**src/rtl/lsu_pkg.sv**
```systemverilog
// Shared types and helpers for the load/store unit.
// Contents: access-size, fault-code and FSM-state enums, and size-to-lane helpers.
package lsu_pkg;

    typedef enum logic [1:0] {
        MEM_BYTE   = 2'b00,
        MEM_HALF   = 2'b01,
        MEM_WORD   = 2'b10,
        MEM_DOUBLE = 2'b11
    } mem_size_t;

    typedef enum logic [1:0] {
        FLT_NONE     = 2'b00,
        FLT_MISALIGN = 2'b01,
        FLT_TIMEOUT  = 2'b10,
        FLT_SIZE     = 2'b11
    } lsu_fault_t;

    typedef enum logic [2:0] {
        ST_IDLE    = 3'd0,
        ST_ISSUE   = 3'd1,
        ST_WAIT_R  = 3'd2,
        ST_RESP    = 3'd3,
        ST_ISSUE2  = 3'd4,
        ST_WAIT_R2 = 3'd5
    } lsu_state_t;

    // Number of bytes touched by an access of the given size.
    function automatic logic [3:0] size_bytes(input mem_size_t s);
        return 4'd1 << s;
    endfunction

    // LSB-aligned byte-lane mask for an access of the given size.
    function automatic logic [7:0] size_mask(input mem_size_t s);
        case (s)
            MEM_BYTE: return 8'h01;
            MEM_HALF: return 8'h03;
            MEM_WORD: return 8'h0F;
            default:  return 8'hFF;
        endcase
    endfunction

endpackage

```
**src/rtl/load_align_extend.sv**
```systemverilog
// Load data aligner: shifts the addressed lanes down to bit 0, keeps the
// access-size field and sign- or zero-extends it to XLEN.
// Ports: data (raw memory word), offset (byte offset), size, is_signed -> result.
module load_align_extend
    import lsu_pkg::*;
#(
    parameter int unsigned XLEN = 32
) (
    input  logic [XLEN-1:0]           data,
    input  logic [$clog2(XLEN/8)-1:0] offset,
    input  mem_size_t                 size,
    input  logic                      is_signed,
    output logic [XLEN-1:0]           result
);

    localparam int unsigned KW = $clog2(XLEN);

    logic [XLEN-1:0] shifted;
    logic [XLEN-1:0] up;
    logic [KW-1:0]   k;

    // Push the field to the top, then shift back down arithmetically or logically.
    always_comb begin
        shifted = data >> {offset, 3'b000};
        case (size)
            MEM_BYTE: k = KW'(XLEN - 8);
            MEM_HALF: k = KW'(XLEN - 16);
            MEM_WORD: k = KW'(XLEN - 32);
            default:  k = '0;
        endcase
        up     = shifted << k;
        result = is_signed ? XLEN'($signed(up) >>> k) : (up >> k);
    end

endmodule

```
**src/rtl/load_store_unit.sv**
```systemverilog
// Load/store unit: sequences one core request onto a handshaked data-memory
// port, generating byte enables, lane-shifting store data and aligning/extending
// load data. Reports misaligned, timeout and illegal-size faults.
// Ports: core side req_* in / req_ready, resp_* out; memory side mem_* out,
// mem_ready / mem_rvalid / mem_rdata in. Synchronous active-low reset_n.
// Option: define LSU_MISALIGN_SPLIT_EN to issue misaligned accesses (two beats
// when they cross a word); otherwise every misaligned access faults.
module load_store_unit
    import lsu_pkg::*;
#(
    parameter int unsigned XLEN           = 32,
    parameter int unsigned ADDR_WIDTH     = 10,
    parameter int unsigned TIMEOUT_CYCLES = 16
) (
    input  logic                  clk,
    input  logic                  reset_n,
    input  logic                  req_valid,
    output logic                  req_ready,
    input  logic                  req_we,
    input  logic [1:0]            req_size,
    input  logic                  req_signed,
    input  logic [XLEN-1:0]       req_addr,
    input  logic [XLEN-1:0]       req_wdata,
    output logic                  resp_valid,
    output logic [XLEN-1:0]       resp_rdata,
    output logic [1:0]            resp_fault,
    output logic                  mem_valid,
    input  logic                  mem_ready,
    output logic                  mem_we,
    output logic [ADDR_WIDTH-1:0] mem_addr,
    output logic [XLEN/8-1:0]     mem_be,
    output logic [XLEN-1:0]       mem_wdata,
    input  logic                  mem_rvalid,
    input  logic [XLEN-1:0]       mem_rdata
);

    localparam int unsigned NB  = XLEN / 8;
    localparam int unsigned NB2 = 2 * NB;
    localparam int unsigned L   = $clog2(NB);
    localparam int unsigned CW  = (TIMEOUT_CYCLES > 1) ? $clog2(TIMEOUT_CYCLES) : 1;
`ifdef LSU_MISALIGN_SPLIT_EN
    localparam bit SPLIT_EN = 1'b1;
`else
    localparam bit SPLIT_EN = 1'b0;
`endif

    lsu_state_t            state, state_d;
    logic                  we_q, signed_q;
    mem_size_t             size_q;
    logic [L-1:0]          off_q;
    logic [ADDR_WIDTH-1:0] word_q;
    logic [XLEN-1:0]       wdata_q;
    logic [CW-1:0]         cnt_q;

    logic                  req_ready_d, mem_valid_d, mem_we_d, resp_valid_d;
    logic [ADDR_WIDTH-1:0] mem_addr_d;
    logic [NB-1:0]         mem_be_d;
    logic [XLEN-1:0]       mem_wdata_d, resp_rdata_d;
    lsu_fault_t            resp_fault_d;

    // Request decode
    mem_size_t    req_size_c;
    logic [L-1:0] req_off_c;
    logic         accept_c, size_bad_c, misalign_c, timeout_c, cross_c;
    logic         unused_addr_bits;

    assign req_size_c       = mem_size_t'(req_size);
    assign req_off_c        = req_addr[L-1:0];
    assign accept_c         = req_valid & req_ready;
    assign size_bad_c       = (XLEN == 32) && (req_size == 2'b11);
    assign misalign_c       = |(req_off_c & L'(size_bytes(req_size_c) - 4'd1));
    assign timeout_c        = (cnt_q == '0);
    assign unused_addr_bits = ^req_addr[XLEN-1:ADDR_WIDTH+L];

    // Lane placement over a double-width window: low half is beat 1, high half beat 2.
    mem_size_t       src_size;
    logic [L-1:0]    src_off;
    logic [XLEN-1:0] src_wdata;
    logic [NB2-1:0]  be_2x;
    logic [2*XLEN-1:0] wd_2x;

    assign src_size  = (state == ST_IDLE) ? req_size_c : size_q;
    assign src_off   = (state == ST_IDLE) ? req_off_c  : off_q;
    assign src_wdata = (state == ST_IDLE) ? req_wdata  : wdata_q;
    assign be_2x     = NB2'(size_mask(src_size)) << src_off;
    assign wd_2x     = (2 * XLEN)'(src_wdata) << {src_off, 3'b000};
    assign cross_c   = ((L + 2)'(src_off) + (L + 2)'(size_bytes(src_size))) > (L + 2)'(NB);

    // Load data path; a split load merges both beats and aligns from offset 0.
    logic [XLEN-1:0] align_in, align_out;
    logic [L-1:0]    align_off;
`ifdef LSU_MISALIGN_SPLIT_EN
    logic [XLEN-1:0] lo_q;
    logic [L+3:0]    hi_sh;
    assign hi_sh     = {(L + 1)'(NB) - {1'b0, off_q}, 3'b000};
    assign align_in  = (state == ST_WAIT_R2) ? (lo_q | (mem_rdata << hi_sh)) : mem_rdata;
    assign align_off = (state == ST_WAIT_R2) ? '0 : off_q;
`else
    assign align_in  = mem_rdata;
    assign align_off = off_q;
`endif

    load_align_extend #(.XLEN(XLEN)) u_align (
        .data      (align_in),
        .offset    (align_off),
        .size      (size_q),
        .is_signed (signed_q),
        .result    (align_out)
    );

    // State register; outputs are registered from their next values.
    always_ff @(posedge clk) begin
        if (!reset_n) begin
            state      <= ST_IDLE;
            req_ready  <= 1'b0;
            mem_valid  <= 1'b0;
            mem_we     <= 1'b0;
            mem_addr   <= '0;
            mem_be     <= '0;
            mem_wdata  <= '0;
            resp_valid <= 1'b0;
            resp_rdata <= '0;
            resp_fault <= 2'b00;
        end else begin
            state      <= state_d;
            req_ready  <= req_ready_d;
            mem_valid  <= mem_valid_d;
            mem_we     <= mem_we_d;
            mem_addr   <= mem_addr_d;
            mem_be     <= mem_be_d;
            mem_wdata  <= mem_wdata_d;
            resp_valid <= resp_valid_d;
            resp_rdata <= resp_rdata_d;
            resp_fault <= resp_fault_d;
        end
    end

    // Next-state logic
    always_comb begin
        state_d = state;
        case (state)
            ST_IDLE: begin
                if (accept_c) begin
                    if (size_bad_c)                  state_d = ST_RESP;
                    else if (!SPLIT_EN && misalign_c) state_d = ST_RESP;
                    else                             state_d = ST_ISSUE;
                end
            end
            ST_ISSUE: begin
                if (mem_ready) begin
                    if (SPLIT_EN && cross_c && we_q) state_d = ST_ISSUE2;
                    else                             state_d = we_q ? ST_RESP : ST_WAIT_R;
                end
            end
            ST_WAIT_R: begin
                if (mem_rvalid)     state_d = (SPLIT_EN && cross_c) ? ST_ISSUE2 : ST_RESP;
                else if (timeout_c) state_d = ST_RESP;
            end
`ifdef LSU_MISALIGN_SPLIT_EN
            // First ISSUE2 cycle is a bubble while the beat-2 fields register.
            ST_ISSUE2: begin
                if (mem_valid && mem_ready) state_d = we_q ? ST_RESP : ST_WAIT_R2;
            end
            ST_WAIT_R2: begin
                if (mem_rvalid || timeout_c) state_d = ST_RESP;
            end
`endif
            ST_RESP: state_d = ST_IDLE;
            default: state_d = ST_IDLE;
        endcase
    end

    // Output next-value logic
    always_comb begin
        req_ready_d  = (state_d == ST_IDLE);
        mem_valid_d  = (state_d == ST_ISSUE) || (state_d == ST_ISSUE2 && state == ST_ISSUE2);
        mem_we_d     = mem_we;
        mem_addr_d   = mem_addr;
        mem_be_d     = mem_be;
        mem_wdata_d  = mem_wdata;
        resp_valid_d = (state_d == ST_RESP);
        resp_rdata_d = '0;
        resp_fault_d = FLT_NONE;

        if (state == ST_IDLE && state_d == ST_ISSUE) begin
            mem_we_d    = req_we;
            mem_addr_d  = req_addr[ADDR_WIDTH+L-1:L];
            mem_be_d    = be_2x[NB-1:0];
            mem_wdata_d = wd_2x[XLEN-1:0];
        end
        if (state_d == ST_ISSUE2 && state != ST_ISSUE2) begin
            mem_addr_d  = word_q + ADDR_WIDTH'(1);
            mem_be_d    = be_2x[NB2-1:NB];
            mem_wdata_d = wd_2x[2*XLEN-1:XLEN];
        end
        if (state_d != ST_ISSUE && state_d != ST_ISSUE2) begin
            mem_we_d    = 1'b0;
            mem_addr_d  = '0;
            mem_be_d    = '0;
            mem_wdata_d = '0;
        end

        if (state_d == ST_RESP) begin
            if (state == ST_IDLE) begin
                resp_fault_d = size_bad_c ? FLT_SIZE : FLT_MISALIGN;
            end else if (state == ST_WAIT_R || state == ST_WAIT_R2) begin
                if (mem_rvalid) resp_rdata_d = align_out;
                else            resp_fault_d = FLT_TIMEOUT;
            end
        end
    end

    // Request capture, read timeout counter and beat-1 load data
    always_ff @(posedge clk) begin
        if (!reset_n) begin
            we_q     <= 1'b0;
            signed_q <= 1'b0;
            size_q   <= MEM_BYTE;
            off_q    <= '0;
            word_q   <= '0;
            wdata_q  <= '0;
            cnt_q    <= '0;
`ifdef LSU_MISALIGN_SPLIT_EN
            lo_q     <= '0;
`endif
        end else begin
            if (accept_c) begin
                we_q     <= req_we;
                signed_q <= req_signed;
                size_q   <= req_size_c;
                off_q    <= req_off_c;
                word_q   <= req_addr[ADDR_WIDTH+L-1:L];
                wdata_q  <= req_wdata;
            end
            if ((state_d == ST_WAIT_R || state_d == ST_WAIT_R2) && state_d != state)
                cnt_q <= CW'(TIMEOUT_CYCLES - 1);
            else if ((state == ST_WAIT_R || state == ST_WAIT_R2) && !timeout_c)
                cnt_q <= cnt_q - CW'(1);
`ifdef LSU_MISALIGN_SPLIT_EN
            if (state == ST_WAIT_R && mem_rvalid)
                lo_q <= mem_rdata >> {off_q, 3'b000};
`endif
        end
    end

endmodule

```
**config.mk**
```make
export PLATFORM = asap7
export DESIGN_NAME = load_store_unit
export DESIGN_NICKNAME = d
export VERILOG_FILES = /design/src/rtl/lsu_pkg.sv /design/src/rtl/load_align_extend.sv /design/src/rtl/load_store_unit.sv
export SDC_FILE = /design/constraint.sdc
export NUM_CORES = 1
export LEC_CHECK = 0
export ABC_AREA = 1
export BUFFER_PORTS_ARGS = -buffer_cell BUFx4_ASAP7_75t_R
export CAP_MARGIN = 5
export CORE_MARGIN = 1
export CORE_UTILIZATION = 55
export CORNER = BC
export DETAILED_ROUTE_END_ITERATION = 10
export PLACE_DENSITY_LB_ADDON = 0.05
export SLEW_MARGIN = 25
export SYNTH_ARGS = -nofsm -noshare
export SYNTH_HDL_FRONTEND = slang
export SYNTH_SLANG_ARGS = --single-unit
export TNS_END_PERCENT = 5
```
**constraint.sdc**
```tcl
# times in ps, capacitances in fF
create_clock -name clk -period 244 [get_ports clk]
set_input_delay 48.8 -clock clk [delete_from_list [all_inputs] [get_ports clk]]
set_output_delay 48.8 -clock clk [all_outputs]
set_load 1 [all_outputs]
```
=== After elaboration in Yosys (flattened, before gate mapping) ===
Index checks and enable logic that the tools add are counted.

* Reductions and logical operators: 21
* Shift-type cells: 7
* Multiplexer cells: 26
* Bitwise gates (word level): 6
* Eq/ne operators: 17
* Add/subtract/negate cells: 3

{| class="wikitable"
|+ Operator list
! kind !! number
|-
| 32-bit 2-to-1 mux || 4
|-
| 32-bit by 5-bit left shift with 64-bit output || 1
|-
| 32-bit by 5-bit >> shifter with 32-bit output || 2
|-
| 32-bit by 5-bit left shift with 32-bit output || 1
|-
| 32-bit by 5-bit >>> shifter with 32-bit output || 1
|-
| 8-bit one-hot mux with 3 select lines || 1
|-
| 10-bit 2-to-1 mux || 2
|-
| 2-bit 2-to-1 mux || 8
|-
| 4-bit 2-to-1 mux || 4
|-
| 3-bit equality test (second input constant) || 4
|-
| 3-bit 2-to-1 mux || 4
|-
| 10-bit by 1-bit adder with 10-bit output (second input constant) || 1
|-
| 5-bit one-hot mux with 2 select lines || 1
|-
| 3-bit by 2-bit equality test with 1-bit output (second input constant) || 3
|-
| 3-bit one-hot mux with 3 select lines || 1
|-
| 8-bit by 2-bit left shift with 8-bit output || 1
|-
| 3-bit by 1-bit equality test with 1-bit output (second input constant) || 2
|-
| 1-bit logical AND || 6
|-
| 3-bit zero test || 2
|-
| 3-bit != test (second input constant) || 2
|-
| 5-bit OR reduction || 1
|-
| 2-bit by 1-bit equality test with 1-bit output (second input constant) || 2
|-
| 2-bit equality test (second input constant) || 2
|-
| 2-bit zero test || 2
|-
| other kinds (15) || 22
|}

* Input bits: 105
* Word-level logic and storage cells: 97
* Output and inout bits: 84
* Bits in registers: 139

=== Logic depth before layout (Yosys ltp) ===
Gate-level depths: netlist of the first run.

* Word-level depth: 12
* Mapped depth: 11
* Mapped depth without buffers: 8

=== Modules after synthesis ===
Synthesis of the first run repeated with hierarchy kept, for this count alone.

* Cell total of the unflattened synthesis: 1,010
* Area, all modules: 119.381 µm²

{| class="wikitable"
|+ By module, submodules not included
! module !! cells an instance !! sequential area each (µm²) !! times used !! area each (µm²)
|-
| load_store_unit || 849 || 37.325 || 1 || 104.072
|-
| load_align_extend || 161 || 0.000 || 1 || 15.309
|}

=== Least setup slack after synthesis of the first run ===
No wires, ideal clock.

* Path type: reg2reg
* Start point: register state[1]
* End point: register mem_wdata[22]
* Clock period less this slack: 207.4 ps
* Slack: 36.6 ps
* Buffers on the path: 3
* Cell stages (with the launch flop): 9
* Required time: 228.7 ps
* Arrival time: 192.1 ps
* Setup time: 15.3 ps
* Path through: DFFHQNx1 BUFx4f NAND2x1 OAI22x1 OAI21x1 BUFx3 BUFx3 NOR2x1 NOR2x1

* Longest elaborated chain between the ends: 6
* Elaborated cells between the ends (all ways): 23
* Classes of those cells: eq/ne (7); shift (1); mux (9); reduce/logical (6)

{| class="wikitable"
|+ Ends and longest elaborated chain
! what !! line !! RTL
|-
| start, declared || load_store_unit.sv:47 || <nowiki>lsu_state_t state, state_d;</nowiki>
|-
| start signal, assigned || load_store_unit.sv:125 || <nowiki>state <= state_d;</nowiki>
|-
| branches (longest 6 deep; another with 32-bit by 5-bit left shift with 64-bit output) || -- ||
|-
| end signal, assigned || load_store_unit.sv:131 || <nowiki>mem_wdata <= mem_wdata_d;</nowiki>
|-
| end, declared || load_store_unit.sv:32 || <nowiki>output logic [XLEN-1:0] mem_wdata,</nowiki>
|}

Several ways; the timed one is not identified. The select of a mux whose other input is x is not followed.
A chain may end at the register's enable or synchronous reset.

=== Worst setup path after layout of the first run ===
* Start point: register state[0]
* End point: register mem_addr[2]

* Longest elaborated chain between the ends: 6
* Elaborated cells between the ends (all ways): 19
* Classes of those cells: eq/ne (7); mux (6); reduce/logical (6)

{| class="wikitable"
|+ Ends and longest elaborated chain
! what !! line !! RTL
|-
| 3-bit 2-to-1 mux || load_store_unit.sv:157 || <nowiki>else if (timeout_c) state_d = ST_RESP;</nowiki>
|-
| 3-bit 2-to-1 mux || load_store_unit.sv:156 || <nowiki>if (mem_rvalid) state_d = (SPLIT_EN && cross_c) ? ST_ISSUE2 : ST_RESP;</nowiki>
|-
| 3-bit one-hot mux with 3 select lines || load_store_unit.sv:141 || <nowiki>case (state)</nowiki>
|-
| 3-bit equality test, or another cell as far along || load_store_unit.sv:191 || <nowiki>if (state_d == ST_ISSUE2 && state != ST_ISSUE2) begin</nowiki>
|-
| 1-bit logical AND (on tied branches) || load_store_unit.sv:191, load_store_unit.sv:185, load_store_unit.sv:196 ||
|-
| 10-bit 2-to-1 mux, or another cell as far along || load_store_unit.sv:191 ||
|-
| end signal, assigned || load_store_unit.sv:129 || <nowiki>mem_addr <= mem_addr_d;</nowiki>
|-
| end, declared || load_store_unit.sv:30 || <nowiki>output logic [ADDR_WIDTH-1:0] mem_addr,</nowiki>
|}

Parallel ways exist; a longest one is shown, timed or not.

==> impl_metrics.env, run 1 <==
export IMPL_status="finished clean"
export IMPL_overflow=0
export IMPL_wl_per_cell_um=1.78
export IMPL_port_buffers=168
export IMPL_max_stage_delay_ps=52
export IMPL_r2r_end="mem_addr[2]$_SDFFE_PP0P_"
export IMPL_relSlewSlack_pct=49.2
export IMPL_layout_min_cycle_time_ps=226
export IMPL_drv_slew=0
export IMPL_die_area_um2=271
export IMPL_ant_nets=0
export IMPL_diodes=0
export IMPL_p_per_area_mw_per_mm2=30000
export IMPL_crit_path_top_delay_cell="DFFHQNx2"
export IMPL_clock_skew_ps=4.43
export IMPL_cp_required_ps=292
export IMPL_setup_tns_ps=0
export IMPL_hold_ws_ps=7.39
export IMPL_clkTransAtPathRegs_ps=13
export IMPL_worst_slack_ps=18.1
export IMPL_numCtsBuffers=17
export IMPL_synth_area_per_cell_um2=0.119
export IMPL_io_pins=189
export IMPL_power_leakage_nw=89.1
export IMPL_grt_pass1_wl_mm=3.56
export IMPL_cts_htree_levels=4
export IMPL_hold_class="primary input to flop"
export IMPL_place_ws_ps=5.36
export IMPL_dp_hpwl_mm=1.67
export IMPL_ff2ff_setup_slack_ps=18
export IMPL_synth_area_um2=115
export IMPL_gr_usage_all_layers_pct=10.3
export IMPL_die_w_um=16.5
export IMPL_r2r_start="state[0]$_SDFF_PN0_"
export IMPL_syn_inst=971
export IMPL_fmax_ghz=4.43
export IMPL_setup_violations_final=0
export IMPL_viasPerCell=6.46
export IMPL_coreArea_um2=206
export IMPL_hold_end="mem_addr[5]$_SDFFE_PP0P_"
export IMPL_rsz0062_at_grt="false"
export IMPL_cp_arrival_ps=273
export IMPL_cts_sinks=128
export IMPL_clk_latency_ps=62
export IMPL_cts_tree="done"
export IMPL_grt_max_degree=61
export IMPL_dr_pass1_iters=4
export IMPL_nets=1227
export IMPL_globalplace_congestion=0.565
export IMPL_area_delta_synth_final_pct=20.3
export IMPL_critPathKind="flop to flop"
export IMPL_syn_num_nets=1076
export IMPL_min_path_cells=3
export IMPL_worst_pin_slew_ps=162
export IMPL_cts_root_buf="BUFx4"
export IMPL_ys_seq_area_share_pct=32.4
export IMPL_ys_ff_latch=128
export IMPL_reg2reg_depth=8
export IMPL_synth_distinct_cells=31
export IMPL_start_util_pct=55.8
export IMPL_startpoint_type="flop"
export IMPL_drt_iter0_drc=128
export IMPL_path_max_fanout=30
export IMPL_crit_chain="NAND2x2 -> NOR2x2 -> NAND2x1 -> NAND2x2 -> NOR2x2 -> INVx2 -> BUFx6f -> AOI21x1"
export IMPL_num_vias=8014
export IMPL_yosys_warnings=1
export IMPL_ir_drop_mv=9.45
export IMPL_timing_max_cap_violations=0
export IMPL_hold_violations=0
export IMPL_totalWireLength_mm=2.20
export IMPL_period_share_pct=92.6
export IMPL_die_h_um=16.5
export IMPL_hp_start="req_addr[7]"
export IMPL_drive_gt1_share_pct=29.9
export IMPL_grt_pass1_vias=7460
export IMPL_rows=53
export IMPL_drc=0
export IMPL_holdBufCountCts=0
export IMPL_endpoint_kind="flop"
export IMPL_clk_path_buf_depth=2
flip-flops by register name, summed over array words and instances (netlist names), 2 cells and up:
name and count:
state 2, resp_fault 2, cnt_q 4, wdata_q 32, align_off 2, mem_wdata 32
mem_addr 10, mem_be 4, size_q 2, resp_rdata 32
power by group:
part / switching [mW] / internal, mW / total, mW
sequential: 0.0881 / 0.992 / 1.08
combinational: 1.35 / 0.780 / 2.13
clock: 0.359 / 0.592 / 0.951
total: 1.79 / 2.36 / 4.16
cells in the mapped netlist:
master | number | area share (%)
OAI22x1 | 2 | 0.25
BUFx4 | 2 | 0.18
NAND3x1 | 34 | 4.7
BUFx2 | 36 | 2.3
INVx2 | 5 | 0.25
OA21x2 | 22 | 2.0
OR4x1 | 3 | 0.27
NAND2x2 | 2 | 0.25
AOI22x1 | 5 | 0.63
BUFx4f | 3 | 0.30
DFFHQNx1 | 128 | 32
OA211x2 | 28 | 2.8
AO21x1 | 19 | 1.4
XNOR2x2 | 1 | 0.14
AND3x1 | 11 | 0.84
AND2x2 | 38 | 2.9
AO22x1 | 7 | 0.80
AOI21x1 | 111 | 11
AO32x1 | 1 | 0.10
NAND2x1 | 195 | 15
OR2x2 | 3 | 0.23
BUFx6f | 10 | 1.3
NOR3x1 | 1 | 0.14
INVx3 | 1 | 0.063
BUFx3 | 16 | 1.2
BUFx12f | 2 | 0.46
OAI21x1 | 58 | 5.9
INVx1 | 140 | 5.3
NOR2x2 | 3 | 0.38
AND4x1 | 1 | 0.089
NOR2x1 | 83 | 6.3
cell type report:
type	count	area [um2]
inverter	146	6.49
clock inverter	8	0.948
timing repair buffer	201	20.8
tap	106	3.09
multi-input combinational	628	64.8
clock buffer	24	4.97
fill	1173	67.8
sequential	128	37.4
critical path, delay by kind of cell (launching register included):
kind / cells / cell delay (ps)
buffers and inverters: 2 / 26
AO/OA/AOI/OAI: 1 / 19
AND/OR/NAND/NOR: 5 / 88
flip-flops: 1 / 52
routing by layer:
| layer | share of wire, % | wire [um] | vias to the layer above | GRT usage [%] |
|---|---|---|---|---|
| M7 | 0 | 0 | - | 0 |
| M6 | 0 | 0 | 0 | 0 |
| M5 | 4.6 | 102 | 2 | 3.46 |
| M4 | 8.5 | 188 | 110 | 3.10 |
| M3 | 44 | 969 | 354 | 18.2 |
| M2 | 43 | 944 | 4186 | 25.9 |
| M1 | - | - | 3362 | - |
per-stage QoR:
step | power, mW | cells | cell area [um2] | util (%)
after floorplan | 3.01 | 971 | 115 | -
after global placement | 3.22 | 1207 | 132 | 64.2
after detailed placement | 3.23 | 1207 | 132 | 64.2
after CTS | 4.17 | 1239 | 138 | 67.0
after global routing | 4.30 | 1241 | 138 | 67.1
final | 4.16 | 1241 | 138 | 67.1
cell families (layout without fill, tap and decap cells):
logic type	Yosys count	count (layout)	synth area share [%]
AO/OA/AOI/OAI	253	253	25.1
XOR/XNOR	1	1	0.139
buffers and inverters	215	379	11.3
flip-flops	128	128	32.4
AND/OR/NAND/NOR	374	374	30.9
cell usage in the layout (no fill, tap or decap), types with 5 or more instances in the layout:
cell / synthesis / routed
NAND2x1: 195 / 194
BUFx4: 2 / 169
INVx1: 140 / 140
DFFHQNx1: 128 / 126
AOI21x1: 111 / 111
NOR2x1: 83 / 83
OAI21x1: 58 / 58
AND2x2: 38 / 38
NAND3x1: 34 / 34
OA211x2: 28 / 28
OA21x2: 22 / 22
AO21x1: 19 / 19
BUFx3: 16 / 19
BUFx10: 0 / 16
BUFx6f: 10 / 14
AND3x1: 11 / 11
AO22x1: 7 / 7
INVx2: 5 / 5
AOI22x1: 5 / 5
worst max path at each step:
stage	from	end	depth (start not counted)
floorplan	state[1]$_SDFF_PN0_	mem_wdata[22]$_SDFFE_PP0P_	8
global placement	state[1]$_SDFF_PN0_	mem_wdata[22]$_SDFFE_PP0P_	8
detailed placement	state[1]$_SDFF_PN0_	mem_wdata[24]$_SDFFE_PP0P_	8
CTS	state[1]$_SDFF_PN0_	mem_addr[1]$_SDFFE_PP0P_	8
global route	state[0]$_SDFF_PN0_	mem_be[1]$_SDFFE_PP0P_	9
finish	state[0]$_SDFF_PN0_	mem_addr[2]$_SDFFE_PP0P_	8
what timing repair did:
| item | 4_1_cts | 5_1_grt |
|---|---|---|
| gates resized for setup | 0 | 0 |
| setup buffers | 0 | 2 |
| endpoints found under the setup margin | 0 | 34 |
Note: power is estimated with default switching activity, not from simulation.
==> run 2, diff against run 1 <==
--- a/config.mk
+++ b/config.mk
@@ -5,14 +5,13 @@
 export SDC_FILE = /design/constraint.sdc
 export NUM_CORES = 1
 export LEC_CHECK = 0
-export ABC_AREA = 1
 export BUFFER_PORTS_ARGS = -buffer_cell BUFx4_ASAP7_75t_R
 export CAP_MARGIN = 5
 export CORE_MARGIN = 1
 export CORE_UTILIZATION = 55
 export CORNER = BC
 export DETAILED_ROUTE_END_ITERATION = 10
-export PLACE_DENSITY_LB_ADDON = 0.05
+export PLACE_DENSITY_LB_ADDON = 0.12
 export SLEW_MARGIN = 25
 export SYNTH_ARGS = -nofsm -noshare
 export SYNTH_HDL_FRONTEND = slang
==> impl_metrics.env, run 2 <==
export IMPL_die_w_um=15.6
export IMPL_min_path_cells=2
export IMPL_die_area_um2=242
export IMPL_die_h_um=15.6
export IMPL_cp_top_family="buffers and inverters"
export IMPL_cts_resized=0
export IMPL_cts_htree_levels=4
export IMPL_drive_gt1_share_pct=47.6
export IMPL_start_util_pct=56.6
export IMPL_cp_arrival_ps=173
export IMPL_area_delta_synth_final_pct=23.7
export IMPL_use_m4_pct=3.75
export IMPL_use_m3_pct=22.2
export IMPL_crit_chain="INVx1 -> BUFx3 -> BUFx4"
export IMPL_critPathKind="flop to output pin"
export IMPL_drc=0
export IMPL_ys_top_cells_by_count="DFFHQNx1 (128), INVx1 (112), AO21x1 (101), OA211x2 (87), OA21x2 (72)"
export IMPL_layout_min_cycle_time_ps=222
export IMPL_cts_sinks=128
export IMPL_power_leakage_nw=87.2
export IMPL_globalplace_congestion=0.573
export IMPL_critPathBufInv=3
export IMPL_layout_common_cells="BUFx4 (169), DFFHQNx1 (128), INVx1 (112)"
export IMPL_synth_largest_area_cell="DFFHQNx1"
export IMPL_reg2reg_depth=7
export IMPL_ys_ff_latch=128
export IMPL_totalWireLength_mm=2.31
export IMPL_diodes=0
export IMPL_cts_root_buf="BUFx4"
export IMPL_relSlewSlack_pct=67.2
export IMPL_hold_end="cnt_q[1]$_SDFFE_PN0P_"
export IMPL_instances_no_fill=1103
export IMPL_seqCellArea_um2=37.3
export IMPL_grt_pass1_wl_mm=3.61
export IMPL_biggestRegsByFlops="mem_wdata (32), resp_rdata (32), wdata_q (32)"
export IMPL_nets=1097
export IMPL_postCtsSetupRepairBufs=0
export IMPL_max_stage_delay_ps=34
export IMPL_final_common_cell="BUFx4"
export IMPL_wl_per_cell_um=2.10
export IMPL_num_vias=8143
export IMPL_synth_area_per_cell_um2=0.120
export IMPL_rows=49
export IMPL_coreArea_um2=179
export IMPL_hold_class="primary input to flop"
export IMPL_p_per_area_mw_per_mm2=28500
export IMPL_post_synth_top_count_cell="DFFHQNx1"
export IMPL_synth_distinct_cells=28
export IMPL_busiest_layer="M2"
export IMPL_clk_path_buf_depth=2
export IMPL_dp_cells=1071
export IMPL_ant_nets=0
export IMPL_hold_ws_ps=11.2
export IMPL_synthDominantCellAreaShare_pct=37.0
export IMPL_clock_skew_ps=3.03
export IMPL_synth_area_leaders="DFFHQNx1 (37%), OA211x2 (10%), AO21x1 (8.7%)"
export IMPL_timing_max_cap_violations=0
export IMPL_hp_start="reset_n"
export IMPL_dr_pass1_iters=4
export IMPL_synthArstFlopShare_pct=0
export IMPL_dominantRegCellSynth="DFFHQNx1"
export IMPL_port_buffers=168
export IMPL_rsz0062_at_grt="false"
export IMPL_fillerInstances=991
export IMPL_clkTransAtPathRegs_ps=11
export IMPL_crit_path_top_delay_cell="DFFHQNx1"
export IMPL_period_share_pct=91.0
export IMPL_cp_required_ps=195
export IMPL_syn_inst=841
export IMPL_ff2ff_setup_slack_ps=29
export IMPL_numCtsBuffers=17
export IMPL_fmax_ghz=4.50
export IMPL_status="finished clean"
export IMPL_overflow=0
export IMPL_grt_pass1_vias=7194
export IMPL_endpoint_kind="output pin"
export IMPL_drv_slew=0
export IMPL_startpoint_type="flop"
export IMPL_worst_slack_ps=21.9
export IMPL_grt_use_m2_pct=27.1
export IMPL_holdBufCountCts=0
export IMPL_ir_drop_mv=9.34
export IMPL_r2r_start="state[1]$_SDFF_PN0_"
export IMPL_dp_hpwl_mm=1.67
export IMPL_viasPerCell=7.38
export IMPL_place_ws_ps=20.3
export IMPL_r2r_end="mem_addr[1]$_SDFFE_PP0P_"
export IMPL_gr_usage_all_layers_pct=11.5
export IMPL_ys_seq_area_share_pct=37.0
export IMPL_io_pins=189
export IMPL_worst_pin_slew_ps=105
export IMPL_yosys_warnings=1
export IMPL_path_max_fanout=9
export IMPL_setup_tns_ps=0
export IMPL_multi_input_area_um2=54.1
export IMPL_hold_violations=0
export IMPL_cts_tree="done"
export IMPL_synth_area_um2=101
export IMPL_syn_num_nets=946
export IMPL_place_area_um2=119
export IMPL_clk_latency_ps=61
export IMPL_grt_max_degree=58
export IMPL_drt_iter0_drc=197
export IMPL_setup_violations_final=0
export IMPL_design_area_um2=125
## run 2: report_power, final
part	internal [mW]	switching [mW]	total [mW]
sequential	0.958	0.0748	1.03
combinational	0.735	0.800	1.53
clock	0.636	0.358	0.993
total	2.33	1.23	3.56
## run 2: worst max-delay path by stage
stage / start / endpoint / cells past startpoint
after floorplan: state[1]$_SDFF_PN0_ / mem_addr[0]$_SDFFE_PP0P_ / 8
after global placement: req_size[0] / mem_addr[5]$_SDFFE_PP0P_ / 7
after detailed placement: req_size[0] / mem_addr[1]$_SDFFE_PP0P_ / 7
after CTS: req_ready$_SDFF_PN0_ / req_ready / 3
after global routing: req_ready$_SDFF_PN0_ / req_ready / 3
final: req_ready$_SDFF_PN0_ / req_ready / 3
## run 2: final cells by class
type,count,share of cell area [%]
inverters,113,3.98
multi-input cells,538,43.3
clock inverters,7,0.548
flip-flops and latches,128,29.9
clock buffers,25,4.26
repair buffers,194,15.8
well taps,98,2.29
## run 2: routing by layer
metal	share of wire (%)	up-vias	wire length [um]
M1	-	3188	-
M2	39	4291	898
M3	47	567	1090
M4	10	97	235
M5	3.6	0	84
M6	0	0	0
M7	0	-	0
## run 2: kinds of logic after synthesis
group,after synthesis,synth area share [%]
compound gates,304,32.7
buf+inv,175,9.57
flops,128,37.0
simple gates,234,20.8
## run 2: through the flow
| step | util [%] | power, mW |
|---|---|---|
| 6_report | 70.0 | 3.56 |
| 3_3_place_gp | 66.6 | 2.57 |
| 2_1_floorplan | - | 2.34 |
| 5_1_grt | 70.0 | 3.65 |
| 4_1_cts | 70.0 | 3.55 |
| 3_5_place_dp | 66.6 | 2.57 |
==> run 3, diff against run 2 <==
--- a/config.mk
+++ b/config.mk
@@ -11,7 +11,7 @@
 export CORE_UTILIZATION = 55
 export CORNER = BC
 export DETAILED_ROUTE_END_ITERATION = 10
-export PLACE_DENSITY_LB_ADDON = 0.12
+export PLACE_DENSITY = 0.82
 export SLEW_MARGIN = 25
 export SYNTH_ARGS = -nofsm -noshare
 export SYNTH_HDL_FRONTEND = slang
==> impl_metrics.env, run 3 (same netlist as run 2, synthesis figures left out) <==
export IMPL_num_vias=8245
export IMPL_seqCellArea_um2=37.3
export IMPL_layout_min_cycle_time_ps=222
export IMPL_biggestRegsByFlops="mem_wdata (32), resp_rdata (32), wdata_q (32)"
export IMPL_dp_hpwl_mm=1.76
export IMPL_min_path_cells=2
export IMPL_drv_slew=0
export IMPL_ir_drop_mv=9.27
export IMPL_coreArea_um2=179
export IMPL_ant_nets=0
export IMPL_cts_resized=0
export IMPL_diodes=0
export IMPL_drc=0
export IMPL_relSlewSlack_pct=73.7
export IMPL_dr_pass1_iters=6
export IMPL_seq_power_share_pct=28.9
export IMPL_die_w_um=15.6
export IMPL_setup_violations_final=0
export IMPL_clkTransAtPathRegs_ps=12
export IMPL_p_int_mw=2.35
export IMPL_status="finished clean"
export IMPL_clk_latency_ps=64
export IMPL_io_pins=189
export IMPL_holdBufCountCts=0
export IMPL_cp_num_cells=3
export IMPL_cp_endpoint="req_ready"
export IMPL_die_area_um2=242
export IMPL_viasPerCell=7.45
export IMPL_reg2reg_depth=6
export IMPL_overflow=0
export IMPL_hold_class="primary input to flop"
export IMPL_worst_slack_ps=22.2
export IMPL_final_common_cell="BUFx4"
export IMPL_totalWireLength_mm=2.40
export IMPL_endpoint_kind="output pin"
export IMPL_p_sw_share_pct=34.2
export IMPL_start_util_pct=56.6
export IMPL_grt_pass1_vias=7401
export IMPL_die_h_um=15.6
export IMPL_startpoint_type="flop"
export IMPL_timing_max_cap_violations=0
export IMPL_grt_max_degree=58
export IMPL_fillerInstances=953
export IMPL_cp_required_ps=195
export IMPL_globalplace_congestion=0.555
export IMPL_multi_input_area_um2=54.1
export IMPL_hold_violations=0
export IMPL_p_per_area_mw_per_mm2=28500
export IMPL_rsz0062_at_grt="false"
export IMPL_grt_pass1_wl_mm=3.74
export IMPL_rows=49
export IMPL_r2r_start="state[0]$_SDFF_PN0_"
export IMPL_gr_usage_all_layers_pct=12.0
export IMPL_numCtsBuffers=17
export IMPL_cts_root_buf="BUFx4"
export IMPL_drive_gt1_share_pct=47.8
export IMPL_port_buffers=168
export IMPL_r2r_end="mem_be[2]$_SDFFE_PP0P_"
export IMPL_crit_path_top_delay_cell="DFFHQNx1"
export IMPL_drt_iter0_drc=191
export IMPL_layout_common_cells="BUFx4 (169), DFFHQNx1 (128), INVx1 (112)"
export IMPL_max_stage_delay_ps=34
export IMPL_cp_top_family="buffers and inverters"
export IMPL_critPathLaunch="req_ready$_SDFF_PN0_"
export IMPL_path_max_fanout=10
export IMPL_postCtsSetupRepairBufs=0
export IMPL_cts_htree_levels=4
export IMPL_power_frac_clock_pct=27.7
export IMPL_cts_sinks=128
export IMPL_setup_tns_ps=0
export IMPL_place_ws_ps=21.1
export IMPL_fmax_ghz=4.51
export IMPL_area_delta_synth_final_pct=24.1
export IMPL_cts_tree="done"
export IMPL_nets=1101
export IMPL_critPathKind="flop to output pin"
export IMPL_wl_per_cell_um=2.17
export IMPL_worst_pin_slew_ps=84.1
export IMPL_switchingPower_mw=1.22
export IMPL_clock_skew_ps=6.84
export IMPL_cp_arrival_ps=173
export IMPL_crit_chain="INVx1 -> BUFx3 -> BUFx4"
export IMPL_combPwrFrac_pct=43.4
export IMPL_period_share_pct=90.9
export IMPL_power_leakage_nw=87.8
export IMPL_ff2ff_setup_slack_ps=26
export IMPL_critPathBufInv=3
export IMPL_clk_path_buf_depth=2
run 3: cell count changes in the layout (fill, tap and decap cells not counted), sizes merged:
cell / delta
INV: -3
BUF: +7
run 3: how the worst min path moves through the flow:
stage / slack (ps) / start / end
after floorplan: 41 / mem_wdata[29]$_SDFFE_PP0P_ / mem_wdata[29]$_SDFFE_PP0P_
after global placement: 42 / mem_wdata[29]$_SDFFE_PP0P_ / mem_wdata[29]$_SDFFE_PP0P_
after detailed placement: 43 / mem_wdata[24]$_SDFFE_PP0P_ / mem_wdata[24]$_SDFFE_PP0P_
after CTS: 12 / req_wdata[5] / wdata_q[5]$_SDFFE_PN0P_
after global routing: 7 / req_wdata[5] / wdata_q[5]$_SDFFE_PN0P_
final: 11 / req_wdata[5] / wdata_q[5]$_SDFFE_PN0P_
run 3: layout make-up:
cell class	count	area share, %
Inverter	113	3.97
Sequential cell	128	29.8
Multi-Input combinational cell	538	43.1
Clock buffer	28	4.52
Timing Repair Buffer	198	16.1
Clock inverter	4	0.256
Tap cell	98	2.28
run 3: power by group through the flow:
stage | logic (mW) | registers [mW] | clock network [mW]
2_1_floorplan | 1.29 | 1.05 | 0
3_3_place_gp | 1.52 | 1.05 | 0
6_report | 1.55 | 1.03 | 0.989
4_1_cts | 1.54 | 1.03 | 0.991
5_1_grt | 1.61 | 1.03 | 1.02
3_5_place_dp | 1.53 | 1.05 | 0
run 3: stage by stage:
stage          hold slack [ps]  utilization [%]  instances  power, mW  area [um2]
2_1_floorplan             40.6                -        841       2.34         101
6_report                  10.5             70.2       1107       3.57         125
4_1_cts                   11.8             70.2       1107       3.56         125
3_3_place_gp              42.2             66.8       1075       2.57         119
3_5_place_dp              42.6             66.8       1075       2.58         119
5_1_grt                   7.13             70.2       1107       3.66         125
run 3: per-layer routing:
metal | vias up | wire, um | track usage (%)
M3 | 635 | 1100 | 22.6
M6 | 0 | 0 | 0
M7 | - | 0 | 0
M4 | 109 | 295 | 3.64
M2 | 4305 | 899 | 28.4
M1 | 3196 | - | -
M5 | 0 | 111 | 4.11
